[src/rtl/i2c_controller.sv]
// Byte-level single-master I2C controller: runs one START/STOP/READ_BYTE/WRITE_BYTE per request.
// Latency 4*DIVIDER+1 (START/STOP) or 36*DIVIDER+1 (bytes) cycles; client holds enableI2C until completeI2C.
module i2c_controller #(
    parameter int DIVIDER = 67
) (
    input  logic       clk,
    input  logic       rst_n,
    input  logic [1:0] instructionI2C,
    input  logic       enableI2C,
    input  logic [7:0] byteToSendI2C,
    output logic [7:0] byteReceivedI2C,
    output logic       completeI2C,
    output logic       ackReceived,
    output logic       scl,
    input  logic       sdaIn,
    output logic       sdaOe
);

    typedef enum logic [2:0] {
        IDLE,
        ST_START,
        ST_STOP,
        ST_READ,
        ST_WRITE,
        DONE
    } state_t;

    state_t     state_q, state_d;
    logic [7:0] cnt_q, cnt_d;
    logic [1:0] phase_q, phase_d;
    logic [3:0] bit_q, bit_d;
    logic [7:0] tx_q, tx_d;
    logic [7:0] shift_q, shift_d;
    logic [7:0] rx_q, rx_d;
    logic       ack_q, ack_d;
    logic       scl_q, scl_d;
    logic       sda_oe_q, sda_oe_d;
    logic       complete_q, complete_d;
    logic       sda_meta_q, sda_meta_d;
    logic       sda_sync_q, sda_sync_d;

    logic       busy;
    logic       tick;
    logic [3:0] last_bit;

    assign busy     = (state_q != IDLE) && (state_q != DONE);
    assign tick     = busy && (cnt_q == 8'(DIVIDER - 1));
    assign last_bit = ((state_q == ST_START) || (state_q == ST_STOP)) ? 4'd0 : 4'd8;

    always_comb begin
        state_d    = state_q;
        cnt_d      = cnt_q;
        phase_d    = phase_q;
        bit_d      = bit_q;
        tx_d       = tx_q;
        shift_d    = shift_q;
        rx_d       = rx_q;
        ack_d      = ack_q;
        scl_d      = scl_q;
        sda_oe_d   = sda_oe_q;
        complete_d = complete_q;
        // SDA pad is asynchronous to clk
        sda_meta_d = sdaIn;
        sda_sync_d = sda_meta_q;

        if (busy) begin
            cnt_d = tick ? 8'd0 : cnt_q + 8'd1;
        end

        case (state_q)
            IDLE: begin
                if (enableI2C) begin
                    complete_d = 1'b0;
                    cnt_d      = 8'd0;
                    phase_d    = 2'd0;
                    bit_d      = 4'd0;
                    tx_d       = byteToSendI2C;
                    case (instructionI2C)
                        2'd0: begin
                            state_d  = ST_START;
                            sda_oe_d = 1'b0;
                        end
                        2'd1: begin
                            state_d  = ST_STOP;
                            scl_d    = 1'b0;
                            sda_oe_d = 1'b1;
                        end
                        2'd2: begin
                            state_d  = ST_READ;
                            scl_d    = 1'b0;
                            sda_oe_d = 1'b0;
                        end
                        default: begin
                            state_d  = ST_WRITE;
                            scl_d    = 1'b0;
                            sda_oe_d = ~byteToSendI2C[7];
                        end
                    endcase
                end
            end
            DONE: begin
                if (!enableI2C) begin
                    state_d = IDLE;
                end
            end
            default: begin
                if (tick) begin
                    phase_d = phase_q + 2'd1;
                    if (phase_q == 2'd3) begin
                        bit_d = bit_q + 4'd1;
                    end
                    if ((phase_q == 2'd3) && (bit_q == last_bit)) begin
                        // SDA is always released between instructions
                        state_d    = DONE;
                        complete_d = 1'b1;
                        sda_oe_d   = 1'b0;
                        if (state_q == ST_READ) begin
                            rx_d = shift_q;
                        end
                    end else begin
                        // Actions below are those of the phase being entered
                        case (phase_q)
                            2'd0: scl_d = 1'b1;
                            2'd1: begin
                                if (state_q == ST_START) begin
                                    sda_oe_d = 1'b1;
                                end else if (state_q == ST_STOP) begin
                                    sda_oe_d = 1'b0;
                                end else if ((state_q == ST_READ) && (bit_q != 4'd8)) begin
                                    shift_d = {shift_q[6:0], sda_sync_q};
                                end else if ((state_q == ST_WRITE) && (bit_q == 4'd8)) begin
                                    ack_d = ~sda_sync_q;
                                end
                            end
                            2'd2: begin
                                if (state_q != ST_STOP) begin
                                    scl_d = 1'b0;
                                end
                            end
                            default: begin
                                scl_d = 1'b0;
                                if (state_q == ST_WRITE) begin
                                    if (bit_q == 4'd7) begin
                                        sda_oe_d = 1'b0;
                                    end else begin
                                        tx_d     = {tx_q[6:0], 1'b0};
                                        sda_oe_d = ~tx_q[6];
                                    end
                                end else begin
                                    sda_oe_d = (bit_q == 4'd7);
                                end
                            end
                        endcase
                    end
                end
            end
        endcase
    end

    always_ff @(posedge clk or negedge rst_n) begin
        if (!rst_n) begin
            state_q    <= IDLE;
            cnt_q      <= 8'd0;
            phase_q    <= 2'd0;
            bit_q      <= 4'd0;
            tx_q       <= 8'd0;
            shift_q    <= 8'd0;
            rx_q       <= 8'd0;
            ack_q      <= 1'b0;
            scl_q      <= 1'b1;
            sda_oe_q   <= 1'b0;
            complete_q <= 1'b1;
            sda_meta_q <= 1'b1;
            sda_sync_q <= 1'b1;
        end else begin
            state_q    <= state_d;
            cnt_q      <= cnt_d;
            phase_q    <= phase_d;
            bit_q      <= bit_d;
            tx_q       <= tx_d;
            shift_q    <= shift_d;
            rx_q       <= rx_d;
            ack_q      <= ack_d;
            scl_q      <= scl_d;
            sda_oe_q   <= sda_oe_d;
            complete_q <= complete_d;
            sda_meta_q <= sda_meta_d;
            sda_sync_q <= sda_sync_d;
        end
    end

    assign byteReceivedI2C = rx_q;
    assign completeI2C     = complete_q;
    assign ackReceived     = ack_q;
    assign scl             = scl_q;
    assign sdaOe           = sda_oe_q;

endmodule
[config.mk]
export PLATFORM = ihp-sg13g2
export DESIGN_NAME = i2c_controller
export DESIGN_NICKNAME = d
export VERILOG_FILES = /design/src/rtl/i2c_controller.sv
export SDC_FILE = /design/constraint.sdc
export NUM_CORES = 1
export LEC_CHECK = 0
export BUFFER_PORTS_ARGS = -buffer_cell sg13g2_buf_2
export CORE_UTILIZATION = 34
export CTS_BUF_LIST = sg13g2_buf_8 sg13g2_buf_16
export CTS_CLUSTER_DIAMETER = 30
export CTS_CLUSTER_SIZE = 8
export DETAILED_ROUTE_END_ITERATION = 8
export REMOVE_ABC_BUFFERS = 1
export SYNTH_ARGS = -nofsm -noshare
export SYNTH_HDL_FRONTEND = slang
export SYNTH_SLANG_ARGS = --single-unit
[constraint.sdc]
create_clock -name clk -period 1.5 [get_ports clk]
set_input_delay 0.15 -clock clk [delete_from_list [all_inputs] [get_ports clk]]
set_output_delay 0.15 -clock clk [all_outputs]
set_load 0.01 [all_outputs]
; ---- Word level (Yosys, flattened, before mapping)
; Cells that the tools add are included.
[classes]
n_addsub = 3
eq_ne = 27
n_reduce_logical = 30
n_mux = 46
bitwise_logic = 9
[ops]
columns = operator, n
row1 = $mux 7, 6
row2 = $mux 8, 4
row3 = $reduce_and 7->1, 3
row4 = $mux 4, 4
row5 = $reduce_and 4->1, 4
row6 = $mux 1, 15
row7 = $pmux 7 s2, 1
row8 = $mux 3, 4
row9 = $pmux 1 s2, 5
row10 = $not 1->1, 9
row11 = $pmux 3 s3, 1
row12 = $reduce_bool 3->1, 3
row13 = $add 8x1->8 const B, 1
row14 = $eq 8x7->1 const B, 1
row15 = $ne 2x1->1 const B, 4
row16 = $pmux 4 s2, 1
row17 = $reduce_and 8->1, 1
row18 = $reduce_bool 2->1, 4
row19 = $eq 2x2->1 const B, 3
row20 = $eq 3x2->1 const B, 2
row21 = $eq 3x3->1 const B, 2
row22 = $ne 2x2->1 const B, 3
row23 = $ne 3x2->1 const B, 2
row24 = $pmux 3 s2, 1
row25 = other kinds (22), 31
[word_totals]
ff_bits = 46
elab_cells = 128
out_inout_bits = 12

; ---- Logic depth before layout (Yosys ltp)
[logic_depth]
depth_word = 8
depth_mapped = 7
depth_no_buf = 5

; ---- Worst setup path after synthesis
; No wires, ideal clock.
[synth_path]
kind = register -> register
startpoint = register cnt_q[5]
endpoint = register tx_q[1]
synth_period_minus_slack_ns = 1.331
path_slack_ns = 0.169
n_path_buf = 0
path_stages_with_launch = 6
arrival_time_ns = 1.209
setup_time_ns = 0.122
path_cell_list = dfrbpq_1 > or2_1 > nor4_2 > nand3_1 > a21oi_2 > mux2_1
[synth_between]
elab_chain_len = 4
[synth_rtl]
columns = element, line_no
row1 = start: declaration, 29  ; logic [7:0] cnt_q, cnt_d;
row2 = start signal: assignment, 177  ; cnt_q <= cnt_d;
row3 = $eq 8x7->1, 47  ; assign tick = busy && (cnt_q == 8'(DIVIDER - 1));
row4 = $logic_and 1x1->1, 47
row5 = $reduce_bool 2->1 (no line), -
row6 = $reduce_and 7->1 (no line), -
row7 = end signal: assignment, 180  ; tx_q <= tx_d;
row8 = end: declaration, 32  ; logic [7:0] tx_q, tx_d;
; Every way passes these cells.
; A chain may end at the register's enable or synchronous reset.

; ---- Worst setup path in the final report
[layout_path]
startpoint = register state_q[0]
endpoint = register cnt_q[4]
[layout_between]
elab_chain_len = 7
[layout_rtl]
columns = element, line_no
row1 = start: declaration, 28  ; state_t state_q, state_d;
row2 = start signal: assignment, 176  ; state_q <= state_d;
row3 = $ne 3x3->1 or $reduce_bool 3->1 (tied branches), 46  ; assign busy = (state_q != IDLE) && (state_q != DONE);
row4 = $logic_and 1x1->1, 46
row5 = $logic_and 1x1->1, 47
row6 = $mux 8, 67  ; cnt_d = tick ? 8'd0 : cnt_q + 8'd1;
row7 = $mux 8, 66  ; if (busy) begin
row8 = $mux 8, 72  ; if (enableI2C) begin
row9 = $mux 8 *, 70  ; case (state_q)
row10 = net cnt_d[4], 29
; The timed path passes the listed nets; every way through them passes the cells marked *.

==> run_results.csv <==
group,metric,value,unit
status,outcome,"finished clean",
layout,final_cells,279,
logic_synthesis,ys_seq_area_share,53.91,%
worst_setup_path,reg2reg_depth,6,
global_routing,overflow,0,
placed_design,numPortBuffers,25,
floorplan,core.rowCount,28,
floorplan,core_area,11680,sq um
cts,cts_tree,"built",
routing,firstDrtPassIters,4,
floorplan,die-area,21280,sq um
timing,fin_tns_setup,0,ns
logic_synthesis,ys_top_cells_by_area,"dfrbpq_1, mux2_1, nor2_1",
floorplan,initial_core_util,35.78,%
pwr,p_leak,452.7,nW
min_path,holdCritStartpoint,"sdaIn",
logic_synthesis,yosys_most_used_dff,"dfrbpq_1",
logic_synthesis,synth.ff_latch_count,46,
timing,hold_ws,0.08947,ns
routing,post_drt_wl_per_cell,24.06,um
global_routing,grt_pass1_vias,1829,
routing,antenna_left,0,
routing,drt_iter0_markers,68,
logic_synthesis,syn-instance-count,222,
worst_setup_path,r2r_slack,0.17,ns
logic_synthesis,synth_top_cell_by_area,"dfrbpq_1",
cts,clock_latency,0.17,ns
global_routing,antenna_found_initial,0,
worst_setup_path,r2r_start,"state_q[0]",
floorplan,die_x,145.9,um
worst_setup_path,cp_slowest_cell,"dfrbpq_1",
logic_synthesis,synth_top_area_share,53.91,%
min_path,hold_path_end,"sda_meta_q",
worst_setup_path,crit_chain,"nor2b_1 -> or3_1 -> buf_1 -> and4_1 -> nand2_1 -> mux2_1",
timing,fanout_violations,0,
layout,diodes,0,
min_path,hp-class,"primary input to flip-flop",
timing,rsz0062_at_grt,"false",
pwr,power.total,3.271,mW
global_routing,grt_max_degree,9,
timing,worst_slew_pin_slew,0.2458,ns
logic_synthesis,yosys.cell_types.count,28,
layout,final_layout_size_suffix_gt1_share,13.98,%
cts,cts_hold_buf,0,
worst_setup_path,cp-start-kind,"flip-flop",
timing,drv_slew,0,
cts,cts_sinks,46,
worst_setup_path,cp_data_required_time,1.55,ns
logic_synthesis,synth.avg_cell_area,18.83,sq um
routing,routed_via_density,6.072,
timing,fin_skew,0.004849,ns
global_routing,grt_usage,4.565,%
logic_synthesis,syn-cell-area,4180,sq um
routing,routed_wl,6713,um
worst_setup_path,crit_arrival,1.39,ns
placed_design,hpwl,5212,um
timing,setup_violations,0,
cts,cts_max_path_buffers,2,
pwr,p_per_area,682.7,nW/um^2
min_path,min_path_cells,2,
logic_synthesis,synth.most_common_cell,"dfrbpq_1",
cts,cts-resized-gates,0,
timing,slew_headroom,90.20,%
cts,root_buffer,"buf_8",
worst_setup_path,cp-end-kind,"flip-flop",
timing,period_minus_slack,1.333,ns
worst_setup_path,path_max_fanout,8,
pwr,max-vdd-ir-drop,9731,uV
worst_setup_path,max_stage_delay,0.25,ns
layout,syn_to_final_growth,14.63,%
placed_design,post-place-cells,263,
layout,nNetsFinal,293,
cts,cts_buffers,9,
routing,vias,1694,
timing,final-hold-violation-count,0,
worst_setup_path,critPathKind,"flip-flop to flip-flop",
global_routing,grt_pass1_wl,11020,um
timing,clock.fmax,750.3,MHz
logic_synthesis,synthTopCellsByCount,"dfrbpq_1, mux2_1, nor2_1",
worst_setup_path,crit_start,"state_q[0]",
worst_setup_path,r2r-end,"cnt_q[4]",
cts,ctsHtreeMaxLevel,3,
floorplan,io_pins,26,
timing,fin_crit_sh,88.86,%
floorplan,tapCellCount,0,
floorplan,die_y,145.9,um
routing,drc,0,
placed_design,place_congestion,0.4841,
logic_synthesis,synth-warning-count,1,
job,cap_violations,0,
cts,clk_pin_slew,0.03,ns
-- layout make-up --
type / count / area (sq um)
Sequential cell: 46 / 2253
Fill cell: 727 / 6893
Multi-Input combinational cell: 156 / 1796
Timing Repair Buffer: 57 / 469.9
Clock inverter: 2 / 10.89
Clock buffer: 9 / 212.3
Inverter: 9 / 48.99
-- state kept, by name, summed over array words and instances (netlist names) --
register / count
tx_q: 7
cnt_q: 8
shift_q: 8
bit_q: 4
byteReceivedI2C: 8
completeI2C: 1
sda_sync_q: 1
state_q: 3
sdaOe: 1
phase_q: 2
sda_meta_q: 1
ackReceived: 1
scl: 1
-- worst max-delay path by stage --
stage and endpoint:
6_report cnt_q[4], 5_1_grt cnt_q[4], 4_1_cts byteReceivedI2C[0], 3_5_place_dp byteReceivedI2C[0], 3_3_place_gp byteReceivedI2C[7], 2_1_floorplan tx_q[1]
-- cell families (layout without fill, tap and decap cells) --
logic type	after synthesis	in the layout	share of synthesized area, %
and+or+nand+nor	89	89	19.44
DFF	46	46	53.91
muxes	31	31	13.46
AOI/OAI and AO/OA	25	25	6.248
buffers and inverters	20	77	3.125
xor gates and xnor gates	11	11	3.820
-- where the power goes --
| part | internal (mW) | total, mW | switching [mW] |
|---|---|---|---|
| logic | 0.253 | 0.510 | 0.256 |
| clock network | 0.444 | 0.740 | 0.295 |
| registers | 1.91 | 2.02 | 0.114 |
-- cell usage in the layout, fill, tap and decap left out, types with 5 or more instances in the layout --
cell type,n
dfrbpq_1,46
xnor2_1,5
nand2b_1,5
nand4_1,7
nor2b_1,6
xor2_1,6
inv_1,11
o21ai_1,13
buf_8,9
nand2_1,14
buf_1,29
nor3_1,7
nor2_1,20
mux2_1,31
buf_2,27
nand3_1,10
-- routing by layer --
metal | up-vias | part of all wire [%] | track usage (%) | routed length, um
Metal5 | - | 0 | 0 | 0
Metal3 | 19 | 47 | 7.370 | 3139
Metal2 | 746 | 52 | 11.36 | 3492
Metal1 | 929 | - | - | -
Metal4 | 0 | 1.2 | 0 | 81
-- critical path, delay by kind of cell (launching register included) --
family / cells / cell delay, ns
and+or+nand+nor: 4 / 0.66
DFF: 1 / 0.25
buffers and inverters: 1 / 0.17
muxes: 1 / 0.13
-- through the flow --
| stage | worst slack (ns) | instance area (sq um) | util (%) |
|---|---|---|---|
| 4_1_cts | 0.007297 | 4746 | 40.62 |
| 2_1_floorplan | -0.02253 | 4099 | - |
| 6_report | 0.1671 | 4792 | 41.01 |
| 3_5_place_dp | -0.007830 | 4523 | 38.71 |
| 5_1_grt | 0.03399 | 4792 | 41.01 |
| 3_3_place_gp | 0.06191 | 4523 | 38.71 |
-- what timing repair did --
item	CTS	global route
pin swaps	1	2
setup buffers	0	5
endpoints found under the setup margin	2	15
Power figures use the tool's default switching activity.
